This design was run with modified .lib files in place of the original ASAP7 PDK's. Gate delays, capacitances and power were changed (see the excerpt below), so these are not the results of the original ASAP7. The PDK's .lef, .gds and wire RC files are unchanged.

<file path="src/rtl/alu_mc.sv">
// Handshaked ALU with registered result/flags and IDLE/BUSY/DONE control.
// Optional shift-add multiplier (opcode 1010) is compiled in by defining ALU_MC_MUL_EN.
module alu_mc #(
    parameter int unsigned N = 64
) (
    input  logic         clk,
    input  logic         rst,
    input  logic         in_valid,
    output logic         in_ready,
    input  logic [N-1:0] data1,
    input  logic [N-1:0] data2,
    input  logic [3:0]   ALU_Select,
    output logic         out_valid,
    input  logic         out_ready,
    output logic [N-1:0] result,
    output logic         zero,
    output logic         carry,
    output logic         overflow
);

    localparam logic [3:0] OpAnd  = 4'b0000;
    localparam logic [3:0] OpOr   = 4'b0001;
    localparam logic [3:0] OpAdd  = 4'b0010;
    localparam logic [3:0] OpSub  = 4'b0110;
    localparam logic [3:0] OpPass = 4'b0111;
    localparam logic [3:0] OpNor  = 4'b1100;
    localparam logic [3:0] OpSlt  = 4'b1000;
    localparam logic [3:0] OpSltu = 4'b1001;

`ifdef ALU_MC_MUL_EN
    localparam logic [3:0]  OpMul = 4'b1010;
    localparam int unsigned CntW  = $clog2(N);

    typedef enum logic [1:0] {StIdle, StBusy, StDone} state_e;
`else
    typedef enum logic [0:0] {StIdle, StDone} state_e;
`endif

    state_e       state_q, state_d;
    logic [N-1:0] result_q, result_d;
    logic         zero_q, zero_d;
    logic         carry_q, carry_d;
    logic         overflow_q, overflow_d;

    logic         accept;
    logic [N:0]   sum;
    logic [N-1:0] diff;
    logic [N-1:0] alu_res;
    logic         alu_zero;
    logic         alu_carry;
    logic         alu_ovf;

`ifdef ALU_MC_MUL_EN
    // {hi, lo} is the running product; lo starts as the multiplier and shifts out LSB-first
    logic [N-1:0]    mcand_q, mcand_d;
    logic [N-1:0]    hi_q, hi_d;
    logic [N-1:0]    lo_q, lo_d;
    logic [CntW-1:0] cnt_q, cnt_d;
    logic [N:0]      mul_sum;
    logic [N-1:0]    mul_hi_nx;
    logic [N-1:0]    mul_lo_nx;

    always_comb begin
        mul_sum   = {1'b0, hi_q} + (lo_q[0] ? {1'b0, mcand_q} : {(N + 1){1'b0}});
        mul_hi_nx = mul_sum[N:1];
        mul_lo_nx = {mul_sum[0], lo_q[N-1:1]};
    end
`endif

    assign in_ready  = (state_q == StIdle) || ((state_q == StDone) && out_ready);
    assign accept    = in_valid && in_ready;
    assign out_valid = (state_q == StDone);
    assign result    = result_q;
    assign zero      = zero_q;
    assign carry     = carry_q;
    assign overflow  = overflow_q;

    // Single-cycle operations, evaluated on the live request inputs
    always_comb begin
        sum       = {1'b0, data1} + {1'b0, data2};
        diff      = data1 - data2;
        alu_res   = '0;
        alu_carry = 1'b0;
        alu_ovf   = 1'b0;
        case (ALU_Select)
            OpAnd:  alu_res = data1 & data2;
            OpOr:   alu_res = data1 | data2;
            OpAdd: begin
                alu_res   = sum[N-1:0];
                alu_carry = sum[N];
                alu_ovf   = (data1[N-1] == data2[N-1]) && (sum[N-1] != data1[N-1]);
            end
            OpSub: begin
                alu_res   = diff;
                alu_carry = (data1 >= data2);
                alu_ovf   = (data1[N-1] != data2[N-1]) && (diff[N-1] != data1[N-1]);
            end
            OpPass: alu_res = data2;
            OpNor:  alu_res = ~(data1 | data2);
            OpSlt:  alu_res = {{(N - 1){1'b0}}, ($signed(data1) < $signed(data2))};
            OpSltu: alu_res = {{(N - 1){1'b0}}, (data1 < data2)};
            default: ;
        endcase
        alu_zero = (alu_res == '0);
    end

    always_comb begin
        state_d    = state_q;
        result_d   = result_q;
        zero_d     = zero_q;
        carry_d    = carry_q;
        overflow_d = overflow_q;
`ifdef ALU_MC_MUL_EN
        mcand_d    = mcand_q;
        hi_d       = hi_q;
        lo_d       = lo_q;
        cnt_d      = cnt_q;
`endif

        case (state_q)
            StIdle: ;
            StDone: begin
                if (out_ready) begin
                    state_d = StIdle;
                end
            end
`ifdef ALU_MC_MUL_EN
            StBusy: begin
                hi_d  = mul_hi_nx;
                lo_d  = mul_lo_nx;
                cnt_d = cnt_q + CntW'(1);
                if (cnt_q == CntW'(N - 1)) begin
                    state_d    = StDone;
                    result_d   = mul_lo_nx;
                    zero_d     = (mul_lo_nx == '0);
                    carry_d    = |mul_hi_nx;
                    overflow_d = 1'b0;
                end
            end
`endif
            default: state_d = StIdle;
        endcase

        // A new acceptance overrides the IDLE/DONE decisions above
`ifdef ALU_MC_MUL_EN
        if (accept && (ALU_Select == OpMul)) begin
            state_d = StBusy;
            mcand_d = data1;
            hi_d    = '0;
            lo_d    = data2;
            cnt_d   = '0;
        end else
`endif
        if (accept) begin
            state_d    = StDone;
            result_d   = alu_res;
            zero_d     = alu_zero;
            carry_d    = alu_carry;
            overflow_d = alu_ovf;
        end
    end

    always_ff @(posedge clk or posedge rst) begin
        if (rst) begin
            state_q    <= StIdle;
            result_q   <= '0;
            zero_q     <= 1'b0;
            carry_q    <= 1'b0;
            overflow_q <= 1'b0;
`ifdef ALU_MC_MUL_EN
            mcand_q    <= '0;
            hi_q       <= '0;
            lo_q       <= '0;
            cnt_q      <= '0;
`endif
        end else begin
            state_q    <= state_d;
            result_q   <= result_d;
            zero_q     <= zero_d;
            carry_q    <= carry_d;
            overflow_q <= overflow_d;
`ifdef ALU_MC_MUL_EN
            mcand_q    <= mcand_d;
            hi_q       <= hi_d;
            lo_q       <= lo_d;
            cnt_q      <= cnt_d;
`endif
        end
    end

endmodule

</file>
<file path="config.mk">
export PLATFORM = asap7
export DESIGN_NAME = alu_mc
export DESIGN_NICKNAME = d
export VERILOG_FILES = /design/src/rtl/alu_mc.sv
export SDC_FILE = /design/constraint.sdc
export NUM_CORES = 1
export LEC_CHECK = 0
export ABC_AREA = 1
export ABC_CLOCK_PERIOD_IN_PS = 610
export BUFFER_PORTS_ARGS = -buffer_cell BUFx2_ASAP7_75t_R
export CORE_ASPECT_RATIO = 0.7
export CORE_MARGIN = 2.5
export CORE_UTILIZATION = 50
export CORNER = WC
export CTS_BUF_LIST = BUFx8_ASAP7_75t_R
export CTS_CLUSTER_SIZE = 8
export DETAILED_ROUTE_END_ITERATION = 12
export GPL_TIMING_DRIVEN = 0
export PLACE_DENSITY = 0.82
export SLEW_MARGIN = 5
export SYNTH_ARGS = -nofsm -noshare
export SYNTH_HDL_FRONTEND = slang
export SYNTH_SLANG_ARGS = --single-unit
export WC_NLDM_LIB_FILES = /design/modified/asap7sc7p5t_AO_RVT_SS_nldm_211120.lib /design/modified/asap7sc7p5t_INVBUF_RVT_SS_nldm_220122.lib /design/modified/asap7sc7p5t_OA_RVT_SS_nldm_211120.lib /design/modified/asap7sc7p5t_SIMPLE_RVT_SS_nldm_211120.lib /design/modified/asap7sc7p5t_SEQ_RVT_SS_nldm_220123.lib
</file>
<file path="constraint.sdc">
# times in ps, capacitances in fF
create_clock -name clk -period 610 [get_ports clk]
set_clock_uncertainty 15 [all_clocks]
set_input_delay 91.5 -clock clk [delete_from_list [all_inputs] [get_ports clk]]
set_output_delay 91.5 -clock clk [all_outputs]
set_load 5 [all_outputs]
</file>
<file path="asap7_excerpts/config.mk">
# Some lines of asap7/config.mk
# A value set with ?= is a default, which the design's own settings replace.
export DONT_USE_CELLS          = *x1p*_ASAP7* *xp*_ASAP7*
export DONT_USE_CELLS          += SDF* ICG*
export IO_PLACER_H             ?= M4
export IO_PLACER_V             ?= M5
export MIN_ROUTING_LAYER       ?= M2
export MIN_CLK_ROUTING_LAYER   ?= M4
export MAX_ROUTING_LAYER       ?= M7
</file>
<file path="asap7_excerpts/tech.lef">
# Some lines of asap7/lef/asap7_tech_1x_201209.lef
LAYER M1
  TYPE ROUTING ;
  DIRECTION VERTICAL ;
  PITCH 0.036 ;
  WIDTH 0.018 ;
END M1
LAYER M2
  TYPE ROUTING ;
  DIRECTION HORIZONTAL ;
  WIDTH 0.018 ;
  PITCH 0.045 0.036 ;
END M2
LAYER M3
  TYPE ROUTING ;
  DIRECTION VERTICAL ;
  PITCH 0.036 ;
  WIDTH 0.018 ;
END M3
LAYER M4
  TYPE ROUTING ;
  DIRECTION HORIZONTAL ;
  PITCH 0.048 ;
  WIDTH 0.024 ;
END M4
LAYER M5
  TYPE ROUTING ;
  DIRECTION VERTICAL ;
  PITCH 0.048 ;
  WIDTH 0.024 ;
END M5
LAYER M6
  TYPE ROUTING ;
  DIRECTION HORIZONTAL ;
  PITCH 0.064 ;
  WIDTH 0.032 ;
END M6
LAYER M7
  TYPE ROUTING ;
  DIRECTION VERTICAL ;
  PITCH 0.064 ;
  WIDTH 0.032 ;
  TYPE ROUTING ;
  DIRECTION VERTICAL ;
END M7
# Some lines of asap7/lef/asap7sc7p5t_28_R_1x_220121a.lef
SITE asap7sc7p5t
  CLASS CORE ;
  SIZE 0.054 BY 0.270 ;
END asap7sc7p5t
</file>
<file path="asap7_excerpts/setRC.tcl">
# Some lines of asap7/setRC.tcl
# Resistance in kohm and capacitance in fF, per um of wire. Final timing uses extracted values instead.
set_layer_rc -layer M2 -resistance 4.62311E-02 -capacitance 1.84542E-01
set_layer_rc -layer M3 -resistance 3.63251E-02 -capacitance 1.53955E-01
set_layer_rc -layer M4 -resistance 2.03083E-02 -capacitance 1.89434E-01
set_layer_rc -layer M5 -resistance 1.93005E-02 -capacitance 1.71593E-01
set_layer_rc -layer M6 -resistance 1.18619E-02 -capacitance 1.76146E-01
set_layer_rc -layer M7 -resistance 1.25311E-02 -capacitance 1.47030E-01
set_wire_rc -signal -resistance 3.23151E-02 -capacitance 1.73323E-01
set_wire_rc -clock -resistance 5.13971E-02 -capacitance 1.44549E-01
</file>
<file path="asap7_excerpts/modified/cells.lib">
/* modified .lib (not the original values) */
/* Excerpt of the modified library that the flow read. It holds, for a selection of cell families,
   the type with the most instances after synthesis of the first run. It also covers part of the
   worst setup path after synthesis of the first run. Delay tables are given for some arcs of that
   path, cut to the rows and columns near its slews and loads. Of an arc's conditions, only those
   that set its delay on the path are kept. The other tables are samples, cut to their first index
   points. All files have the units and conditions of the first. Other cells, attributes and tables
   are omitted. */
/* /design/modified/asap7sc7p5t_AO_RVT_SS_nldm_211120.lib (modified) */
library (asap7sc7p5t_AO_RVT_SS_nldm_211120) {
  delay_model : table_lookup;
  capacitive_load_unit (1,ff);
  leakage_power_unit : "1pW";
  time_unit : "1ps";
  voltage_unit : "1V";
  input_threshold_pct_fall : 50;
  input_threshold_pct_rise : 50;
  nom_voltage : 0.63;
  output_threshold_pct_fall : 50;
  output_threshold_pct_rise : 50;
  slew_lower_threshold_pct_fall : 10;
  slew_lower_threshold_pct_rise : 10;
  slew_upper_threshold_pct_fall : 90;
  slew_upper_threshold_pct_rise : 90;
  lu_table_template (delay_template_7x7_x1) {
    variable_1 : input_net_transition;
    variable_2 : total_output_net_capacitance;
  }
  cell (AOI21x1_ASAP7_75t_R) {
    area : 0.11664;
    leakage_power () {
      value : 1664.07;
    }
    pin (Y) {
      direction : output;
      function : "(!A1 * !B) + (!A2 * !B)";
      timing () {
        related_pin : "A1";
        timing_sense : negative_unate;
        timing_type : combinational;
        cell_rise (delay_template_7x7_x1) {
          index_1 ("5, 10");
          index_2 ("0.36, 0.72, 1.44");
          values ( \
            "10.9605, 13.1975, 17.5046", \
            "12.0424, 14.2956, 18.6651" \
          );
        }
      }
    }
    pin (A1) {
      direction : input;
      capacitance : 0.895621;
    }
    pin (A2) {
      direction : input;
      capacitance : 0.770256;
    }
    pin (B) {
      direction : input;
      capacitance : 0.927724;
    }
  }
}
/* /design/modified/asap7sc7p5t_INVBUF_RVT_SS_nldm_220122.lib (modified) */
library (asap7sc7p5t_INVBUF_RVT_SS_nldm_211120) {
  lu_table_template (delay_template_7x7_x1) {
    variable_1 : input_net_transition;
    variable_2 : total_output_net_capacitance;
  }
  cell (BUFx2_ASAP7_75t_R) {
    area : 0.0729;
    leakage_power () {
      value : 2149.93;
    }
    pin (Y) {
      direction : output;
      function : "A";
      timing () {
        related_pin : "A";
        timing_sense : positive_unate;
        timing_type : combinational;
        cell_rise (delay_template_7x7_x1) {
          index_1 ("5, 10, 20");
          index_2 ("1.44, 2.88, 5.76");
          values ( \
            "20.502, 24.952, 33.0669", \
            "22.0955, 26.5655, 34.5969", \
            "25.1135, 29.5431, 37.6655" \
          );
        }
      }
    }
    pin (A) {
      direction : input;
      capacitance : 0.54702;
    }
  }
  cell (INVx1_ASAP7_75t_R) {
    area : 0.04374;
    leakage_power () {
      value : 678.872;
    }
    pin (Y) {
      direction : output;
      function : "!A";
      timing () {
        related_pin : "A";
        timing_sense : negative_unate;
        timing_type : combinational;
        cell_fall (delay_template_7x7_x1) {
          index_1 ("5, 10, 20, 40, 80");
          index_2 ("0.72, 1.44, 2.88");
          values ( \
            "6.96666, 10.0101, 16.0046", \
            "8.63311, 11.5885, 17.6398", \
            "11.4563, 14.8464, 20.8625", \
            "15.4481, 20.2388, 27.4548", \
            "20.8332, 27.7392, 37.8639" \
          );
        }
      }
    }
    pin (A) {
      direction : input;
      capacitance : 0.71767;
    }
  }
}
/* /design/modified/asap7sc7p5t_OA_RVT_SS_nldm_211120.lib (modified) */
library (asap7sc7p5t_OA_RVT_SS_nldm_211120) {
  lu_table_template (delay_template_7x7_x1) {
    variable_1 : input_net_transition;
    variable_2 : total_output_net_capacitance;
  }
  power_lut_template (power_template_7x7_x1) {
    variable_1 : input_transition_time;
    variable_2 : total_output_net_capacitance;
  }
  cell (OAI21x1_ASAP7_75t_R) {
    area : 0.11664;
    leakage_power () {
      value : 2214.68;
    }
    pin (Y) {
      direction : output;
      function : "(!A1 * !A2) + (!B)";
      timing () {
        related_pin : "A1";
        timing_sense : negative_unate;
        timing_type : combinational;
        cell_rise (delay_template_7x7_x1) {
          index_1 ("20, 40, 80");
          index_2 ("1.44, 2.88, 5.76");
          values ( \
            "14.2863, 19.7686, 30.5655", \
            "17.9534, 23.3766, 34.2538", \
            "23.0254, 30.3504, 42.1248" \
          );
        }
      }
      internal_power () {
        related_pin : "B";
        when : "(!A1 * A2)";
        rise_power (power_template_7x7_x1) {
          index_1 ("5, 10, 20");
          index_2 ("0.72, 1.44");
          values ( \
            "0.234282, 0.237213", \
            "0.230117, 0.233042", \
            "0.224501, 0.228442" \
          );
        }
      }
    }
    pin (A1) {
      direction : input;
      capacitance : 1.13106;
    }
    pin (A2) {
      direction : input;
      capacitance : 0.961804;
    }
    pin (B) {
      direction : input;
      capacitance : 1.28432;
    }
  }
}
/* /design/modified/asap7sc7p5t_SIMPLE_RVT_SS_nldm_211120.lib (modified) */
library (asap7sc7p5t_SIMPLE_RVT_SS_nldm_211120) {
  lu_table_template (delay_template_7x7_x1) {
    variable_1 : input_net_transition;
    variable_2 : total_output_net_capacitance;
  }
  power_lut_template (power_template_7x7_x1) {
    variable_1 : input_transition_time;
    variable_2 : total_output_net_capacitance;
  }
  cell (AND2x2_ASAP7_75t_R) {
    area : 0.08748;
    leakage_power () {
      value : 2461.72;
    }
    pin (Y) {
      direction : output;
      function : "(A * B)";
      timing () {
        related_pin : "B";
        timing_sense : positive_unate;
        timing_type : combinational;
        cell_rise (delay_template_7x7_x1) {
          index_1 ("5, 10, 20");
          index_2 ("1.44, 2.88");
          values ( \
            "20.1579, 24.2506", \
            "21.3424, 25.4335", \
            "23.6609, 27.7408" \
          );
        }
      }
      internal_power () {
        related_pin : "B";
        rise_power (power_template_7x7_x1) {
          index_1 ("5, 10, 20");
          index_2 ("1.44, 2.88");
          values ( \
            "0.15551, 0.162286", \
            "0.153608, 0.159935", \
            "0.149631, 0.155491" \
          );
        }
      }
    }
    pin (A) {
      direction : input;
      capacitance : 0.443021;
    }
    pin (B) {
      direction : input;
      capacitance : 0.485484;
    }
  }
  cell (FAx1_ASAP7_75t_R) {
    area : 0.20412;
    leakage_power () {
      value : 3937.48;
    }
    pin (CON) {
      direction : output;
      function : "(!A * !B) + (!A * !CI) + (!B * !CI)";
      timing () {
        related_pin : "CI";
        timing_sense : negative_unate;
        timing_type : combinational;
        when : "(!A * B)";
        cell_rise (delay_template_7x7_x1) {
          index_1 ("5, 10, 20");
          index_2 ("1.44, 2.88");
          values ( \
            "32.5122, 48.626", \
            "33.7792, 49.929", \
            "36.1368, 52.3677" \
          );
        }
      }
    }
    pin (SN) {
      direction : output;
      function : "(A * B * !CI) + (A * !B * CI) + (!A * B * CI) + (!A * !B * !CI)";
    }
    pin (A) {
      direction : input;
      capacitance : 1.47965;
    }
    pin (B) {
      direction : input;
      capacitance : 1.619;
    }
    pin (CI) {
      direction : input;
      capacitance : 1.22857;
    }
  }
  cell (NAND2x1_ASAP7_75t_R) {
    area : 0.08748;
    leakage_power () {
      value : 968.905;
    }
    pin (Y) {
      direction : output;
      function : "(!A) + (!B)";
      timing () {
        related_pin : "B";
        timing_sense : negative_unate;
        timing_type : combinational;
        cell_rise (delay_template_7x7_x1) {
          index_1 ("5, 10");
          index_2 ("0.72, 1.44, 2.88");
          values ( \
            "11.0132, 15.3707, 23.7539", \
            "12.4254, 16.8328, 25.243" \
          );
        }
      }
      internal_power () {
        related_pin : "B";
        rise_power (power_template_7x7_x1) {
          index_1 ("5, 10");
          index_2 ("0.72, 1.44, 2.88");
          values ( \
            "0.190446, 0.196403, 0.200736", \
            "0.182624, 0.190083, 0.195249" \
          );
        }
      }
    }
    pin (A) {
      direction : input;
      capacitance : 0.961895;
    }
    pin (B) {
      direction : input;
      capacitance : 0.961422;
    }
  }
  cell (NOR2x1_ASAP7_75t_R) {
    area : 0.08748;
    leakage_power () {
      value : 1568.93;
    }
    pin (Y) {
      direction : output;
      function : "(!A * !B)";
      timing () {
        related_pin : "B";
        timing_sense : negative_unate;
        timing_type : combinational;
        cell_rise (delay_template_7x7_x1) {
          index_1 ("20, 40");
          index_2 ("0.72, 1.44, 2.88");
          values ( \
            "16.8441, 21.672, 31.2335", \
            "20.9031, 27.3991, 37.6995" \
          );
        }
      }
    }
    pin (A) {
      direction : input;
      capacitance : 0.874391;
    }
    pin (B) {
      direction : input;
      capacitance : 0.888758;
    }
  }
  cell (OR3x1_ASAP7_75t_R) {
    area : 0.08748;
    leakage_power () {
      value : 1285.86;
    }
    pin (Y) {
      direction : output;
      function : "(A) + (B) + (C)";
      timing () {
        related_pin : "A";
        timing_sense : positive_unate;
        timing_type : combinational;
        cell_rise (delay_template_7x7_x1) {
          index_1 ("5, 10");
          index_2 ("0.72, 1.44");
          values ( \
            "14.4381, 18.0958", \
            "15.747, 19.4227" \
          );
        }
      }
    }
    pin (A) {
      direction : input;
      capacitance : 0.499753;
    }
    pin (B) {
      direction : input;
      capacitance : 0.464922;
    }
    pin (C) {
      direction : input;
      capacitance : 0.465396;
    }
  }
  cell (TIEHIx1_ASAP7_75t_R) {
    area : 0.04374;
    leakage_power () {
      value : 2.17804;
    }
    pin (H) {
      direction : output;
      function : "1";
    }
  }
  cell (XOR2x2_ASAP7_75t_R) {
    area : 0.16038;
    leakage_power () {
      value : 3357.36;
    }
    pin (Y) {
      direction : output;
      function : "(A * !B) + (!A * B)";
      timing () {
        related_pin : "A";
        timing_sense : positive_unate;
        timing_type : combinational;
        when : "!B";
        cell_rise (delay_template_7x7_x1) {
          index_1 ("5, 10, 20");
          index_2 ("1.44, 2.88, 5.76");
          values ( \
            "24.9454, 29.5561, 37.5005", \
            "26.0453, 30.6462, 38.5849", \
            "27.9401, 32.5409, 40.4668" \
          );
        }
      }
    }
    pin (A) {
      direction : input;
      capacitance : 0.906563;
    }
    pin (B) {
      direction : input;
      capacitance : 0.964237;
    }
  }
}
/* /design/modified/asap7sc7p5t_SEQ_RVT_SS_nldm_220123.lib (modified) */
library (asap7sc7p5t_SEQ_RVT_SS_nldm_220123) {
  lu_table_template (delay_template_7x7) {
    variable_1 : input_net_transition;
    variable_2 : total_output_net_capacitance;
  }
  cell (DFFASRHQNx1_ASAP7_75t_R) {
    area : 0.37908;
    leakage_power () {
      value : 6447.07;
    }
    pin (QN) {
      direction : output;
      function : "IQN";
      timing () {
        related_pin : "CLK";
        timing_sense : non_unate;
        timing_type : rising_edge;
        cell_rise (delay_template_7x7) {
          index_1 ("5, 10");
          index_2 ("0.72, 1.44, 2.88");
          values ( \
            "64.0994, 71.0106, 82.4707", \
            "65.6651, 72.5888, 84.0456" \
          );
        }
      }
    }
    pin (CLK) {
      direction : input;
      capacitance : 0.412283;
    }
    pin (D) {
      direction : input;
      capacitance : 0.50142;
    }
    pin (RESETN) {
      direction : input;
      capacitance : 0.668824;
    }
    pin (SETN) {
      direction : input;
      capacitance : 0.975089;
    }
    ff (IQN,IQNN) {
      clear : "!SETN";
      clocked_on : "CLK";
      next_state : "!D";
      preset : "!RESETN";
    }
  }
}
</file>
# results with the modified .lib
; ---- Cells and area after synthesis of the first run, for the excerpt's cell types
[synth_cell_usage]
columns = cell_type, n, area_um2
row1 = OAI21x1, 455, 53.071
row2 = INVx1, 420, 18.371
row3 = AND2x2, 409, 35.779
row4 = NAND2x1, 300, 26.244
row5 = NOR2x1, 199, 17.409
row6 = AOI21x1, 175, 20.412
row7 = XOR2x2, 107, 17.161
row8 = DFFASRHQNx1, 68, 25.777
row9 = BUFx2, 38, 2.770
row10 = OR3x1, 22, 1.925
row11 = FAx1, 2, 0.408
row12 = TIEHIx1, 1, 0.044
row13 = other types (32), 641, 77.012
row14 = all cells, 2837, 296.382

; ---- Worst setup path after synthesis of the first run, arc by arc
; No wires, ideal clock.
[synth_launch]
kind = input port to flip-flop
input_arrival_ps = 91.5
[synth_path_arcs]
columns = cell_type, arc, edge_in_out, input_transition_ps, load_fF, arc_delay_ps
row1 = INVx1, A->Y, rise->fall, 0.0, 0.96, 6.4
row2 = NAND2x1, B->Y, fall->rise, 10.0, 1.30, 16.0
row3 = INVx1, A->Y, rise->fall, 25.7, 1.23, 15.3
row4 = FAx1, CI->CON, fall->rise, 16.1, 2.41, 46.2
row5 = OAI21x1, B->Y, rise->fall, 86.4, 2.39, 24.5
row6 = NOR2x1, B->Y, fall->rise, 27.4, 1.13, 21.5
row7 = OAI21x1, A1->Y, rise->fall, 27.6, 3.61, 17.4
row8 = OAI21x1, A1->Y, fall->rise, 24.4, 3.21, 21.8
row9 = INVx1, A->Y, rise->fall, 34.1, 1.92, 20.9
row10 = OAI21x1, A2->Y, fall->rise, 23.1, 1.45, 14.4
row11 = AND2x2, B->Y, rise->rise, 19.9, 0.96, 22.3
row12 = OAI21x1, A2->Y, rise->fall, 11.2, 0.87, 7.9
row13 = NOR2x1, A->Y, fall->rise, 13.7, 1.33, 21.0
row14 = AND2x2, A->Y, rise->rise, 27.7, 0.44, 21.9
row15 = AND2x2, A->Y, rise->rise, 8.6, 0.48, 18.4
row16 = AND2x2, B->Y, rise->rise, 8.7, 0.91, 19.5
row17 = AND2x4, B->Y, rise->rise, 10.7, 0.51, 17.3
row18 = AND3x1, B->Y, rise->rise, 7.2, 0.96, 26.1
row19 = NAND2x1, B->Y, rise->fall, 16.9, 0.96, 12.4
row20 = OAI21x1, A2->Y, fall->rise, 13.7, 0.50, 9.4
[synth_path_end]
t_arrival_ps = 471.8
t_required_ps = 566.3
path_slack_ps = 94.6

# results with the modified .lib
==> run_results.csv, run 1 <==
group,metric,value,unit
outcome,status,"finished, final reports clean",
placed_design,gp_congestion,0.723,
grt,grt_pass1_wl,14.0,mm
cts,cts_tree,"built",
worst_hold_path,hold_class,"input port to async pin",
routing,wirelength,10.0,mm
grt,grt_overflow,0,
synthesis,syn-cell-area,296,µm²
floorplanning,die_h,25.4,µm
cts,htree_levels,3,
setup_path,cp.arrival,613,ps
synthesis,ys_top_cells_by_area,"OAI21x1, AND2x2, NAND2x1",
synthesis,netlist_instances,2837,
sta,fmax,1680,MHz
routing,drtIter0Drc,607,
pwr,p_per_area,2360,nW/µm²
finish,multi_input_area,245,µm²
grt,grt_max_degree,29,
setup_path,r2r_start,"out_valid",
sta,worstMarginPinSlew,132,ps
cts,clockRootBuffer,"BUFx8",
routing,drc_errors,0,
floorplanning,io_pins,205,
pwr,power_frac_comb,74.5,%
sta,fin_ws,15.1,ps
cts,cts_setup_buffers,0,
setup_path,crit_fanout,10,
synthesis,yosys_register_bits,68,
sta,hold_viol,0,
grt,grt_pass1_vias,22800,
synthesis,ys_types,44,
setup_path,path_depth,15,
synthesis,yosysMostFrequentCell,"OAI21x1",
routing,vias,26500,
synthesis,synthFlopType,"DFFASRHQNx1",
synthesis,ys_top_cells_by_count,"OAI21x1, INVx1, AND2x2, NAND2x1, NOR2x1",
grt,grtUsageTotal,13.4,%
placed_design,place_ws,-30.3,ps
placed_design,portBuffers,186,
pwr,pwr-share-clk,11.3,%
pwr,ir_worst_vdd,1.36,mV
routing,drt_pre_antenna_iters,4,
setup_path,rrSetupSlack,204,ps
routing,drt-m2-wl,3.14,mm
setup_path,critPathMaxStageDelay,62,ps
placed_design,hpwl,8.93,mm
floorplanning,dieArea,865,µm²
finish,seq_area,25.8,µm²
sta,finalMaxSlewViolations,0,
run,cap_violations,0,
routing,drtAntennaViolNets,0,
setup_path,critical_path_class,"input port to register",
floorplanning,placementRows,74,
sta,slew-limit-headroom,58.7,%
sta,layout_min_cycle_time,595,ps
sta,rsz0062_at_grt,"false",
setup_path,reg2reg_depth,11,
cts,hold_buffers,0,
floorplanning,core_area,580,µm²
cts,cts.sinks,68,
synthesis,yosysTopAreaCellShare,17.9,%
finish,area_growth,8.30,%
finish,fin_nets,3241,
setup_path,cpLargestDelayFamily,"simple AND/OR/NAND/NOR gates",
setup_path,critPathBufInv,4,
synthesis,synth_top_area_cell,"OAI21x1",
pwr,p_seq_share,14.2,%
routing,wl_m4,2.44,mm
finish,nFillCells,3270,
cts,cts_buffer_depth,2,
cts,cts-resized-gates,0,
routing,wl_m3,3.85,mm
pwr,switching_share,51.7,%
placed_design,numPlacedInstances,3278,
setup_path,crit_top_cell,"NOR2x1",
finish,instances_no_fill,3294,
cts,clkTransAtPathRegs,19,ps
setup_path,cpMaxStageDelayCell,"BUFx3",
synthesis,yosys_warnings,1,
synthesis,avgSynthCellArea,0.104,µm²
pwr,p_sw,0.000392,W
setup_path,cp-end-kind,"register",
synthesis,yosysSeqAreaShare,8.70,%
cts,clock_latency,62,ps
pwr,power.internal,0.000362,W
sta,fin_hold_ws,31.6,ps
setup_path,crit_chain,"BUFx2 > NOR2x1 > AND3x1 > INVx1 > BUFx3 > BUFx3 > NOR2x1 > AOI221x1 > OA21x2 > OAI21x1 > NOR2x1 > AND3x1 > AND4x1 > NAND3x1 > OAI21x1",
routing,wire_per_inst,3.04,µm
floorplanning,fp.dieW,34.1,µm
finish,drive_gt1_share,37.0,%
routing,vias_per_cell,8.05,
synthesis,ys_async_sr_fraction,100,%
cts,cts_made_buffers,9,
sta,period_share,97.5,%
floorplanning,start_util,51.1,%
setup_path,cp.required,629,ps
sta,setup_viol,0,
setup_path,reg2reg_to,"zero",
setup_path,start_kind,"input port",
pwr,p_leak,4010,nW
finish,antenna_cells,0,
sequential cells by signal (all words and copies together) (netlist names):
signal / count
overflow: 1
carry: 1
result: 64
out_valid: 1
zero: 1
cell type report:
type                    count  share of cell area, %
multi-input cells        2258                   76.2
clock buffers              10                  0.545
well taps                 186                   1.69
inverters                 440                   6.10
clock inverters             6                  0.123
flip-flops and latches     68                   8.03
tie cells                  68                  0.927
repair buffers            188                   4.39
plain buffers              70                   1.98
layer usage:
metal | track usage [%] | part of all wire, % | up-vias
M1 | - | - | 9656
M2 | 30.1 | 31 | 13700
M3 | 21.9 | 38 | 2713
M4 | 10.3 | 24 | 369
M5 | 4.19 | 5.3 | 45
M6 | 0.365 | 0.60 | 0
M7 | 0 | 0 | -
through the flow:
stage	power (W)	setup TNS, ps	instance area, µm²	util, %
4_1_cts	0.000750	0	321	55.3
2_1_floorplan	0.000553	0	299	-
6_report	0.000758	0	321	55.3
3_5_place_dp	0.000664	-30.3	319	54.9
5_1_grt	0.000780	0	321	55.3
3_3_place_gp	0.000658	-31.3	318	54.8
layout by cell type, fill, tap and decap left out, types with 7 or more instances in the layout:
| master | n |
|---|---|
| OAI21x1 | 455 |
| INVx1 | 419 |
| AND2x2 | 409 |
| NAND2x1 | 300 |
| BUFx2 | 224 |
| NOR2x1 | 199 |
| AOI21x1 | 175 |
| OA21x2 | 137 |
| XOR2x2 | 107 |
| AO21x1 | 107 |
| DFFASRHQNx1 | 68 |
| TIEHIx1 | 68 |
| XNOR2x2 | 46 |
| AND2x4 | 42 |
| AND3x1 | 38 |
| NAND2x2 | 34 |
| NOR2x2 | 31 |
| AOI221x1 | 30 |
| INVx2 | 23 |
| AOI22x1 | 22 |
| OA211x2 | 22 |
| OR3x1 | 22 |
| OR2x2 | 21 |
| OAI22x1 | 17 |
| BUFx3 | 15 |
| BUFx6f | 11 |
| XNOR2x1 | 10 |
| BUFx8 | 10 |
| AO22x1 | 7 |
kinds of logic after synthesis:
kind of cell	count (synthesis)	synth area share (%)
and+or+nand+nor	1105	34.8
AOI/OAI and AO/OA	984	38.5
buffers and inverters	510	8.75
xor gates and xnor gates	165	8.99
DFF	68	8.70
adders and majority gates	4	0.226
other	1	0.0148
worst max path at each step:
stage / startpoint / to / slack (ps)
after CTS: ALU_Select[1] / zero / 32
after global routing: ALU_Select[1] / zero / 9
after floorplan: data1[0] / zero / 95
after detailed placement: ALU_Select[1] / zero / -30
after global placement: ALU_Select[1] / zero / -31
final: ALU_Select[1] / zero / 15
power by group through the flow:
stage | clock network, W | registers (W) | logic [W]
after floorplan | 0 | 0.000109 | 0.000444
after global placement | 0 | 0.000109 | 0.000548
after detailed placement | 0 | 0.000110 | 0.000554
after CTS | 0.0000866 | 0.000108 | 0.000555
after global routing | 0.0000901 | 0.000109 | 0.000581
final | 0.0000854 | 0.000108 | 0.000565
Power figures use the tool's default switching activity.
==> inputs of run 2 (changes only) <==
--- a/config.mk
+++ b/config.mk
@@ -16,7 +16,9 @@
 export CTS_CLUSTER_SIZE = 8
 export DETAILED_ROUTE_END_ITERATION = 12
 export GPL_TIMING_DRIVEN = 0
-export PLACE_DENSITY = 0.82
+export PLACE_DENSITY_LB_ADDON = 0.08
+export REMOVE_ABC_BUFFERS = 1
+export SKIP_LAST_GASP = 1
 export SLEW_MARGIN = 5
 export SYNTH_ARGS = -nofsm -noshare
 export SYNTH_HDL_FRONTEND = slang
# results with the modified .lib
==> run 2 against run 1 <==
Clock-buffer cell count stayed put. Core utilization hardly changed. Clock power is 0.5% higher. Global-route usage is 0.22 points lower. Via count is 2.6% lower. Die area stayed put. Critical path type unchanged. Critical endpoint unchanged. Largest power group unchanged.
==> run_results.csv, run 2 (synthesis results as in run 1) <==
group,metric,value,unit
finish,multi_input_area,245,µm²
floorplanning,die_h,25.4,µm
finish,nFillCells,3452,
finish,design_area,321,µm²
routing,drtAntennaViolNets,0,
finish,final_common_cell,"OAI21x1",
pwr,ir_worst_vdd,1.20,mV
grt,grt_max_degree,49,
sta,period_share,96.1,%
finish,antenna_cells,0,
routing,vias,25800,
routing,wirelength,9.81,mm
setup_path,cp.required,630,ps
placed_design,hpwl,8.86,mm
routing,drtIter0Drc,480,
grt,grt_pass1_vias,22500,
setup_path,cp.arrival,606,ps
sta,tns,0,ps
placed_design,gp_congestion,0.659,
cts,htree_levels,3,
cts,clockRootBuffer,"BUFx8",
pwr,power_frac_comb,74.5,%
routing,drc_errors,0,
finish,area_growth,8.29,%
sta,slew-limit-headroom,44.0,%
routing,drt_pre_antenna_iters,4,
run,cap_violations,0,
setup_path,start_kind,"input port",
floorplanning,start_util,51.1,%
setup_path,cp-end-kind,"register",
finish,seq_area,25.8,µm²
sta,hold_viol,0,
floorplanning,placementRows,74,
pwr,pwr-share-clk,11.3,%
finish,mostFrequentLayoutCells,"OAI21x1, INVx1, AND2x2, NAND2x1, BUFx2",
placed_design,numPlacedInstances,3253,
pwr,p_sw,0.000392,W
pwr,p_per_area,2360,nW/µm²
finish,drive_gt1_share,36.6,%
sta,layout_min_cycle_time,586,ps
pwr,p_leak,4080,nW
cts,cts_buffer_depth,2,
sta,rsz0062_at_grt,"false",
setup_path,critical_path_class,"input port to register",
finish,finish.utilization,55.3,%
pwr,power.internal,0.000362,W
cts,clkTransAtPathRegs,19,ps
sta,finalMaxSlewViolations,0,
routing,vias_per_cell,7.90,
sta,worstMarginPinSlew,179,ps
cts,clock_latency,63,ps
sta,fmax,1710,MHz
placed_design,place_area,319,µm²
grt,grtUsageTotal,13.2,%
floorplanning,dieArea,865,µm²
cts,cts_made_buffers,9,
floorplanning,io_pins,205,
setup_path,crit_fanout,47,
finish,instances_no_fill,3269,
floorplanning,core_area,580,µm²
finish,fin_nets,3216,
cts,cts_tree,"built",
floorplanning,fp.dieW,34.1,µm
placed_design,portBuffers,204,
grt,grt_pass1_wl,13.9,mm
pwr,p_seq_share,14.2,%
routing,wire_per_inst,3.00,µm
sta,fin_hold_ws,27.4,ps
sta,setup_viol,0,
outcome,status,"finished, final reports clean",
grt,grt_overflow,0,
worst_hold_path,hold_class,"input port to async pin",
finish,largest_reg_flops,64,
cts,cts.sinks,68,
pwr,switching_share,51.7,%
## run 2: routing by layer
layer | track usage, % | routed length, µm | up-vias
M1 | - | - | 9606
M2 | 32.5 | 3760 | 14000
M3 | 21.2 | 3780 | 2048
M4 | 8.74 | 1930 | 194
M5 | 2.84 | 334 | 4
M6 | 0 | 0 | 0
M7 | 0 | 0 | -
## run 2: stage by stage
step	total power [W]	worst slack [ps]
finish	0.000758	24.1
global route	0.000784	13.5
CTS	0.000754	36.2
detailed placement	0.000668	-143
global placement	0.000662	-411
floorplan	0.000546	-233
## run 2: final timing paths
path                          startpoint    endpoint  slack [ps]  depth (start not counted)
hold / removal                       rst  result[36]          27                          2
hold reg to reg                 overflow    overflow          51                          1
min in group clk                in_valid   out_valid          40                          2
max in group asynchronous            rst  result[60]         486                          3
setup reg to reg               out_valid        zero          87                         11
setup / recovery           ALU_Select[2]        zero          24                         16
## run 2: repair_timing
item	4_1_cts	5_1_grt
setup buffers	0	0
resized for setup	5	0
hold buffers	0	0
setup endpoints to repair	1	0
## run 2: power by group through the flow
stage | Combinational (W) | Clock [W] | Sequential, W
global placement | 0.000552 | 0 | 0.000110
CTS | 0.000559 | 0.0000870 | 0.000108
floorplan | 0.000437 | 0 | 0.000109
global route | 0.000585 | 0.0000906 | 0.000109
detailed placement | 0.000558 | 0 | 0.000110
finish | 0.000564 | 0.0000858 | 0.000108
## run 2: critical path, cell delays in order
cell and delay (ps):
BUFx2 34, NOR2x1 41, AND2x4 62, INVx4 62
NOR2x1 31, AO21x1 33, OR3x1 34, INVx1 24
OAI21x1 14, NOR2x1 33, AND2x2 29, AND2x2 19
AND2x2 19, AND3x1 28, NAND2x1 14, OAI21x1 10
## run 2: final cells by class
type,instances,area share [%]
Clock inverter,6,0.109
Sequential cell,68,8.03
Inverter,440,6.15
Clock buffer,10,0.545
Tap cell,186,1.69
Timing Repair Buffer,233,6.31
Multi-Input combinational cell,2258,76.2
Tie cell,68,0.927
==> inputs of run 3 (changes only) <==
--- a/config.mk
+++ b/config.mk
@@ -10,7 +10,7 @@
 export BUFFER_PORTS_ARGS = -buffer_cell BUFx2_ASAP7_75t_R
 export CORE_ASPECT_RATIO = 0.7
 export CORE_MARGIN = 2.5
-export CORE_UTILIZATION = 50
+export CORE_UTILIZATION = 35
 export CORNER = WC
 export CTS_BUF_LIST = BUFx8_ASAP7_75t_R
 export CTS_CLUSTER_SIZE = 8
# results with the modified .lib
==> run 3 against run 2 <==
Routed wire length rose by 11%. Non-clock buffer count fell by 1. Sequential share of layout area barely moved. Clock-buffer cell count did not move. Total power rose by 0.88%. Clock power rose by 1%. Register-to-register slack got worse by 28 ps. Sequential cell count did not move. Via count rose by 0.93%. Critical path type unchanged. Critical endpoint unchanged. Largest cell class unchanged.
==> run_results.csv, run 3 (synthesis results as in run 1) <==
group,metric,value,unit
setup_path,critical_path_class,"input port to register",
cts,cts.sinks,68,
setup_path,r2r_start,"out_valid",
cts,clock_latency,64,ps
placed_design,hpwl,9.86,mm
worst_hold_path,hold_class,"input port to async pin",
floorplanning,start_util,35.5,%
grt,grt_pass1_wl,15.1,mm
cts,htree_levels,3,
pwr,power.internal,0.000362,W
sta,fmax,1680,MHz
grt,grt_overflow,0,
finish,drive_gt1_share,36.6,%
cts,clkTransAtPathRegs,19,ps
pwr,power_frac_comb,74.6,%
routing,drc_errors,0,
sta,rsz0062_at_grt,"false",
finish,area_growth,8.64,%
floorplanning,die_h,29.3,µm
finish,largest_reg_flops,64,
placed_design,portBuffers,204,
setup_path,rrSetupSlack,59,ps
placed_design,gp_congestion,0.631,
sta,layout_min_cycle_time,594,ps
sta,setup_viol,0,
setup_path,cp.required,631,ps
routing,drtIter0Drc,290,
floorplanning,fp.dieW,39.8,µm
finish,antenna_cells,0,
sta,worstMarginPinSlew,178,ps
setup_path,start_kind,"input port",
pwr,p_leak,4070,nW
run,cap_violations,0,
cts,clockRootBuffer,"BUFx8",
floorplanning,dieArea,1170,µm²
sta,period_share,97.4,%
setup_path,reg2reg_to,"zero",
pwr,p_seq_share,14.1,%
pwr,p_sw,0.000399,W
routing,wire_per_inst,3.29,µm
grt,grt_max_degree,48,
floorplanning,placementRows,89,
routing,wirelength,10.9,mm
pwr,pwr-share-clk,11.3,%
finish,final_common_cell,"OAI21x1",
pwr,p_per_area,2380,nW/µm²
grt,grt_pass1_vias,22400,
floorplanning,io_pins,205,
setup_path,cp.arrival,615,ps
setup_path,worstSetupEndpoint,"zero",
routing,drt_pre_antenna_iters,4,
pwr,ir_worst_vdd,0.959,mV
sta,slew-limit-headroom,44.3,%
cts,cts_made_buffers,9,
cts,cts_tree,"built",
sta,hold_viol,0,
finish,mostFrequentLayoutCells,"OAI21x1, INVx1, AND2x2, NAND2x1, BUFx2",
setup_path,startpoint,"ALU_Select[2]",
setup_path,reg2reg_depth,11,
sta,finalMaxSlewViolations,0,
routing,drtAntennaViolNets,0,
setup_path,cp-end-kind,"register",
floorplanning,core_area,834,µm²
finish,design_area,322,µm²
pwr,switching_share,52.2,%
placed_design,place_area,320,µm²
grt,grtUsageTotal,10.9,%
outcome,status,"finished, final reports clean",
routing,vias,26100,
cts,cts_buffer_depth,2,
finish,fin_nets,3215,
pwr,finalPower,0.000765,W
routing,vias_per_cell,7.89,
setup_path,crit_fanout,47,
run 3: cell types whose count changed in the layout (fill, tap and decap cells not counted), sizes merged:
cell  delta
BUF      -1
run 3: worst min path at each step:
stage | start | to | cells after the start
after floorplan | overflow | overflow | 1
after global placement | overflow | overflow | 1
after detailed placement | overflow | overflow | 1
after CTS | rst | result[1] | 2
after global routing | rst | result[41] | 2
final | rst | result[41] | 2
run 3: per-layer routing:
layer,share of wire [%],wire length (µm),vias up,track usage [%]
M1,-,-,9601,-
M2,44,4830,14600,28.1
M3,38,4150,1644,17.3
M4,14,1540,166,5.75
M5,3.4,368,2,2.36
M6,0.0092,1,0,0
M7,0,0,-,0
run 3: layout make-up:
class | count | area, µm²
Tap cell | 223 | 6.50
Inverter | 440 | 19.8
Fill cell | 4595 | 512
Timing Repair Buffer | 232 | 20.1
Tie cell | 68 | 2.97
Sequential cell | 68 | 25.8
Clock inverter | 6 | 0.350
Clock buffer | 10 | 1.75
Multi-Input combinational cell | 2258 | 245
run 3: power groups by stage:
stage	registers, W	clock network (W)	logic, W
detailed placement	0.000109	0	0.000566
CTS	0.000108	0.0000887	0.000567
global route	0.000108	0.0000924	0.000593
finish	0.000108	0.0000867	0.000570
floorplan	0.000109	0	0.000437
global placement	0.000110	0	0.000562
run 3: what timing repair did:
item | in CTS | in global routing
pin swaps | 0 | 0
setup buffers | 0 | 0
endpoints found under the setup margin | 2 | 1
hold buffers | 0 | 0
gates resized for setup | 6 | 2
run 3: metrics by stage:
step	setup TNS, ps	utilization [%]	hold slack, ps	setup slack [ps]	std cells
after floorplan	-11400	-	48.5	-233	2834
after global placement	-23304	37.7	51.9	-455	3261
after detailed placement	-630	38.3	52.7	-164	3289
after CTS	0	38.6	26.2	14.1	3305
after global routing	0	38.6	27.1	2.85	3305
final	0	38.6	29.6	15.7	3305
run 3: critical path, stage by stage:
cell and delay (ps):
BUFx2 33, NOR2x1 40, AND2x4 64, INVx5 55
NOR2x1 33, AO21x1 34, OR3x1 34, INVx1 27
OAI21x1 16, NOR2x1 30, AND2x2 27, AND2x2 19
AND2x2 19, AND3x1 29, NAND2x1 15, OAI21x1 10
